## config.mk

```make
export PLATFORM = ihp-sg13g2
export DESIGN_NAME = seq_alu
export DESIGN_NICKNAME = d
export VERILOG_FILES = /design/src/rtl/seq_alu.sv
export SDC_FILE = /design/constraint.sdc
export NUM_CORES = 1
export LEC_CHECK = 0
export BUFFER_PORTS_ARGS = -buffer_cell sg13g2_buf_2
export CORE_MARGIN = 22
export CORE_UTILIZATION = 50
export DETAILED_ROUTE_END_ITERATION = 6
export PLACE_DENSITY_LB_ADDON = 0.12
export SYNTH_ARGS = -nofsm -noshare
export SYNTH_HDL_FRONTEND = slang
export SYNTH_SLANG_ARGS = --single-unit
export TNS_END_PERCENT = 50
```

## constraint.sdc

```tcl
create_clock -name clk_i -period 4.93 [get_ports clk_i]
set_input_delay 0.986 -clock clk_i [delete_from_list [all_inputs] [get_ports clk_i]]
set_output_delay 0.986 -clock clk_i [all_outputs]
set_load 0.01 [all_outputs]
```

## src/rtl/seq_alu.sv

```systemverilog
// Sequential ALU: single-cycle logic/arith/shift ops plus a fixed-latency
// iterative shift-add multiplier, with valid/ready on both sides.
module seq_alu #(
  parameter int WIDTH   = 32,
  parameter int SHAMT_W = 5
) (
  input  logic             clk_i,
  input  logic             rst_i,
  input  logic             in_valid_i,
  output logic             in_ready_o,
  input  logic [2:0]       ALUCtrl_i,
  input  logic [WIDTH-1:0] data1_i,
  input  logic [WIDTH-1:0] data2_i,
  output logic             out_valid_o,
  input  logic             out_ready_i,
  output logic [WIDTH-1:0] data_o,
  output logic             zero_o,
  output logic             busy_o
);

  localparam logic [2:0] OP_AND  = 3'b000;
  localparam logic [2:0] OP_XOR  = 3'b001;
  localparam logic [2:0] OP_SLL  = 3'b010;
  localparam logic [2:0] OP_ADD  = 3'b011;
  localparam logic [2:0] OP_SUB  = 3'b100;
  localparam logic [2:0] OP_MUL  = 3'b101;
  localparam logic [2:0] OP_ADDI = 3'b110;
  localparam logic [2:0] OP_SRAI = 3'b111;

  localparam logic [SHAMT_W-1:0] CNT_LAST = SHAMT_W'(WIDTH - 1);

  typedef enum logic [1:0] {
    S_IDLE,
    S_MUL,
    S_OUT
  } state_t;

  state_t             state_q, state_d;
  logic [WIDTH-1:0]   data_q, data_d;
  logic               zero_q, zero_d;
  logic [WIDTH-1:0]   mcand_q, mcand_d;
  logic [WIDTH-1:0]   mplier_q, mplier_d;
  logic [WIDTH-1:0]   acc_q, acc_d;
  logic [SHAMT_W-1:0] cnt_q, cnt_d;

  logic               accept;
  logic [SHAMT_W-1:0] shamt;
  logic [WIDTH-1:0]   alu_res;
  logic [WIDTH-1:0]   acc_sum;

  assign in_ready_o  = (state_q == S_IDLE) && !rst_i;
  assign accept      = in_valid_i && in_ready_o;
  assign out_valid_o = (state_q == S_OUT);
  assign busy_o      = (state_q != S_IDLE);
  assign data_o      = data_q;
  assign zero_o      = zero_q;
  assign shamt       = data2_i[SHAMT_W-1:0];
  assign acc_sum     = acc_q + (mplier_q[0] ? mcand_q : '0);

  always_comb begin
    alu_res = '0;
    case (ALUCtrl_i)
      OP_AND:           alu_res = data1_i & data2_i;
      OP_XOR:           alu_res = data1_i ^ data2_i;
      OP_SLL:           alu_res = data1_i << shamt;
      OP_ADD, OP_ADDI:  alu_res = data1_i + data2_i;
      OP_SUB:           alu_res = data1_i - data2_i;
      OP_SRAI:          alu_res = WIDTH'($signed(data1_i) >>> shamt);
      default:          alu_res = '0;
    endcase
  end

  always_comb begin
    state_d  = state_q;
    data_d   = data_q;
    zero_d   = zero_q;
    mcand_d  = mcand_q;
    mplier_d = mplier_q;
    acc_d    = acc_q;
    cnt_d    = cnt_q;
    case (state_q)
      S_IDLE: begin
        if (accept) begin
          if (ALUCtrl_i == OP_MUL) begin
            mcand_d  = data1_i;
            mplier_d = data2_i;
            acc_d    = '0;
            cnt_d    = '0;
            state_d  = S_MUL;
          end else begin
            data_d  = alu_res;
            zero_d  = (alu_res == '0);
            state_d = S_OUT;
          end
        end
      end
      S_MUL: begin
        // Always runs all WIDTH iterations so the latency is data-independent.
        acc_d    = acc_sum;
        mcand_d  = mcand_q << 1;
        mplier_d = mplier_q >> 1;
        cnt_d    = cnt_q + 1'b1;
        if (cnt_q == CNT_LAST) begin
          data_d  = acc_sum;
          zero_d  = (acc_sum == '0);
          state_d = S_OUT;
        end
      end
      S_OUT: begin
        if (out_ready_i) begin
          state_d = S_IDLE;
        end
      end
      default: state_d = S_IDLE;
    endcase
  end

  always_ff @(posedge clk_i) begin
    if (rst_i) begin
      state_q  <= S_IDLE;
      data_q   <= '0;
      zero_q   <= 1'b0;
      mcand_q  <= '0;
      mplier_q <= '0;
      acc_q    <= '0;
      cnt_q    <= '0;
    end else begin
      state_q  <= state_d;
      data_q   <= data_d;
      zero_q   <= zero_d;
      mcand_q  <= mcand_d;
      mplier_q <= mplier_d;
      acc_q    <= acc_d;
      cnt_q    <= cnt_d;
    end
  end

endmodule

```

### Word level (Yosys, flattened, before mapping)

Index checks and enable logic that the tools add are counted.

| cells by class | value |
|---|---|
| $add $sub $neg | 4 |
| equal/unequal tests | 15 |
| shift-type cells | 2 |
| multiplexer cells | 27 |
| bitwise logic cells | 2 |
| reductions and logical operators | 13 |

Operators with widths:

| kind | count |
|---|---|
| 32-bit two-way mux | 10 |
| 32-bit one-hot mux with 2 select lines | 4 |
| 32-bit one-hot mux with 6 select lines | 1 |
| 32-bit adder | 2 |
| 32-bit logical NOT | 2 |
| 32-bit bitwise AND | 1 |
| 32-bit by 5-bit left shift with 32-bit output | 1 |
| 32-bit by 5-bit >>> shifter with 32-bit output | 1 |
| 32-bit subtractor | 1 |
| 32-bit bitwise XOR | 1 |
| 3-bit == test, second input constant | 4 |
| 5-bit two-way mux | 2 |
| 5-bit one-hot mux with 2 select lines | 1 |
| 2-bit two-way mux | 4 |
| 3-bit by 2-bit == test with 1-bit output, second input constant | 2 |
| 2-bit inequality test, second input constant | 3 |
| 2-bit one-hot mux with 3 select lines | 1 |
| 3-bit AND reduction | 2 |
| 5-bit by 1-bit adder with 5-bit output, second input constant | 1 |
| 5-bit == test, second input constant | 1 |
| 2-bit by 1-bit inequality test with 1-bit output, second input constant | 2 |
| 4-bit AND reduction | 1 |
| 2-bit nonzero test | 2 |
| 3-bit by 1-bit == test with 1-bit output, second input constant | 1 |
| 9 further kinds | 12 |

| storage, ports and cells | value |
|---|---|
| register bits | 136 |
| input port bits | 71 |
| output and inout bits | 36 |
| word-level logic and storage cells | 70 |

### Depth between registers and ports, before layout

| depth | value |
|---|---|
| depth in word-level cells | 7 |
| gate-level depth with buffers | 26 |

### Worst setup path after synthesis

Ideal clock, no wire load.

| timing | value |
|---|---|
| path type | input to register |
| start | input port data2_i[0] |
| end | register zero_q (netlist: zero_o) |
| arrival | 4142 ps |
| required time | 4813 ps |
| setup slack | 670 ps |
| cell stages on the path | 17 |
| cell sequence | buf_4 > buf_1 > buf_1 > buf_2 > buf_1 > buf_1 > buf_1 > mux4_1 > mux2_1 > a21oi_1 > o21ai_1 > a221oi_1 > nand3_1 > or4_1 > or3_1 > nor4_1 > a21o_1 |

| on the way | value |
|---|---|
| cells in the longest elaborated chain, start to end | 6 |

RTL lines:

| what | line | RTL |
|---|---|---|
| start: declaration | 13 | `input logic [WIDTH-1:0] data2_i,` |
| 32-bit subtractor, or another cell as far along | 67 | `OP_SUB: alu_res = data1_i - data2_i;` |
| 32-bit one-hot mux with 6 select lines (*) | 62 | `case (ALUCtrl_i)` |
| 32-bit logical NOT (*) | 92 | `zero_d = (alu_res == '0);` |
| 1-bit two-way mux (*) | 84 | `if (ALUCtrl_i == OP_MUL) begin` |
| 1-bit two-way mux (*) | 83 | `if (accept) begin` |
| 1-bit one-hot mux with 2 select lines (*) | 81 | `case (state_q)` |
| end signal: assignment | 130 | `zero_q <= zero_d;` |
| end: declaration | 40 | `logic zero_q, zero_d;` |

Every way passes the cells marked *; elsewhere a longest branch is shown, timed or not. The select of a mux whose other input is x is not followed.
A chain may end at the register's enable or synchronous reset.

### Final worst setup path

| timing | value |
|---|---|
| start | input port data2_i[1] |
| end | register zero_q (netlist: zero_o) |

Same word-level chain as after synthesis.

==> flow_summary.toml <==
[outcome]
status = "finished with violations"
violations = "fanout limit"

[worst_setup_path]
worstSetupPathType = "in2reg"
cp_data_arrival_time_ns = 4.71
cp.required_ns = 5.20
rrSetupSlack_ns = 1.34
startpoint_type = "primary input"
end_kind = "flop"
worstPathMaxFanout = 8

[routing]
vias = 18600
wl_metal2_mm = 39.1
drtIter0Drc = 1709
dr_wl_metal3_mm = 36.7
ant_nets = 0
drt_wl_total_mm = 83.0
dr.pass1.iters = 5
viasPerCell = 6.74
dr_wl_metal4_mm = 7.06
drcViolationCount = 0
wl_per_cell_um = 30.0

[power]
swShare = 0.258
vdd_drop_max_mv = 4.77
clkPwrFrac = 0.378
internal-power_w = 0.00280
power_density_nw_per_um2 = 113
p_comb_frac = 0.215
p_leak_nw = 1840
power.net_switching_w = 0.000973
seq_power_share = 0.407
total_power_w = 0.00377

[cts]
cts_tree = "done"
cts.clk_slew.worst_paths_ns = 0.03
cts_resized = 0
cts_max_path_buffers = 3
clock_sinks = 136
hold_buffers = 0
numCtsBuffers = 49
postCtsSetupBuffers = 0
worst_skew_pair.late_latency_ns = 0.39
clockRootBuffer = "buf_8"
htree_levels = 5

[floorplanning]
tap-cell-count = 0
die-area_sq_um = 85400
die_x_um = 292
num_rows = 65
io_pins = 107
coreArea_sq_um = 60900
dieHeight_um = 292
start_util = 0.506

[timing]
hold_viol = 0
setup_viol = 0
rsz0062_at_grt = "no"
finalCriticalPeriod_ns = 4.44
fin_ws_ns = 0.489
slew_headroom = 0.817
fmax_mhz = 225
skew_ns = 0.0175
drv_slew = 0
final.setup.tns_ns = 0
worst_pin_slew_ns = 0.458
drv_fanout = 1
fin_crit_sh = 0.901

[global_routing]
grt_max_degree = 17
grt_pass1_vias = 17700
grt_antenna_before_repair = 0
grt_pass1_wl_mm = 125
grt_usage = 0.126
grt-ovfl-total = 0

[placed_design]
place_congestion = 0.561
dpl_cell_area_sq_um = 31900
hpwl_mm = 69.0
placedCellCount = 2711
dp_slack_ns = 0.216
portBuffers = 106

[job]
maxCapViolCount = 0

[synthesis]
ys.flop_type = "dfrbpq_1"
yosys_warnings = 1
ys_ff_latch = 136
synth.area.top_cells = "dfrbpq_1 22%, a21oi_1 9.7%, nand2_1 9.2%, buf_1 7.1%, o21ai_1 6.5%"
syn_avg_cell_area_sq_um = 12.1
synth_top_cell_by_area = "dfrbpq_1"
ys_seq_area_frac = 0.216
yosysUniqueCellTypes = 37
netlist.area_leader.share = 0.216
synthCells = 2540
synthesis.area_sq_um = 30800

[cells_and_area]
final_cell_mix = "391 x nand2_1, 330 x a21oi_1, 281 x buf_1"
area_growth_pct = 8.62
layout_commonest_cell = "nand2_1"
n_antenna_cell = 0
fin_cells = 2768
final_area_sq_um = 33400
nNetsFinal = 2833
drive_above_1_share = 0.0603

[worst_hold_path]
min_path_type = "reg2reg"
-- routing by layer --
metal   GRT usage  up-vias  share of wire
Metal1          -     9140              -
Metal2      0.307     8535           0.47
Metal3      0.200      953           0.44
Metal4     0.0109       21          0.085
Metal5   0.000282        -         0.0016
-- power by group through the flow --
stage | clock network [W] | registers (W) | logic (W)
finish | 0.00142 | 0.00153 | 0.000813
global route | 0.00149 | 0.00154 | 0.000880
CTS | 0.00144 | 0.00154 | 0.000795
detailed placement | 0 | 0.00155 | 0.000793
global placement | 0 | 0.00155 | 0.000788
floorplan | 0 | 0.00154 | 0.000573
-- registers in the layout, indices dropped and copies added (netlist names) --
| register | cells |
|---|---|
| mplier_q | 32 |
| data_o | 32 |
| zero_o | 1 |
| mcand_q | 32 |
| cnt_q | 5 |
| acc_q | 32 |
| state_q | 2 |
-- cell families after synthesis --
family                 after synthesis  synth area share
AND/OR/NAND/NOR                    980             0.266
AO/OA/AOI/OAI                      697             0.222
buffers and inverters              423             0.107
XOR/XNOR                           167            0.0787
multiplexers                       136             0.110
flip-flops                         136             0.216
other                                1          0.000236
-- final cells by class --
cell class	count	area (sq um)
Sequential cell	136	6660
Timing Repair Buffer	390	3030
Multi-Input combinational cell	1980	20800
Clock inverter	8	43.5
Inverter	69	376
Fill cell	3652	27400
Tie cell	136	987
Clock buffer	49	1500
-- through the flow --
step,util,hold WS [ns]
after floorplan,-,0.284
after global placement,0.524,0.282
after detailed placement,0.524,0.287
after CTS,0.550,0.294
after global routing,0.550,0.307
final,0.550,0.292
-- cells in the mapped netlist (all sizes together) (27+ instances only) --
cell type and instances:
dfrbpq 136, mux2 90, a21oi 332, nand2 392, mux4 46, nand4 27
inv 69, and2 47, nor2 206, nand3 83, buf 354, nand2b 35
a221oi 44, or2 30, nor4 33, a21o 37, nor3 52, xnor2 116
xor2 51, a22oi 65, o21ai 219
-- path summary, 6_finish.rpt --
check                           startpoint  depth (start not counted)                     end
setup / recovery                data2_i[1]                         22     zero_o$_SDFFE_PP0P_
hold reg to reg     data_o[6]$_SDFFE_PP0P_                          2  data_o[6]$_SDFFE_PP0P_
hold / removal      data_o[6]$_SDFFE_PP0P_                          2  data_o[6]$_SDFFE_PP0P_
setup reg to reg  mplier_q[0]$_SDFFE_PP0P_                         19     zero_o$_SDFFE_PP0P_
-- worst max-delay path, stage by stage --
cell and delay [ns]:
buf_2 0.09, buf_1 0.15, buf_1 0.18, buf_1 0.22
buf_1 0.23, buf_1 0.22, mux4_1 0.25, mux2_1 0.14
o21ai_1 0.20, o21ai_1 0.13, a221oi_1 0.18, o21ai_1 0.20
nor2_1 0.10, nand4_1 0.13, nor4_1 0.15, nand3b_1 0.14
nor4_1 0.16, nand4_1 0.17, or4_1 0.21, or3_1 0.14
nor4_1 0.18, a21o_1 0.15
Note: power is estimated with default switching activity, not from simulation.
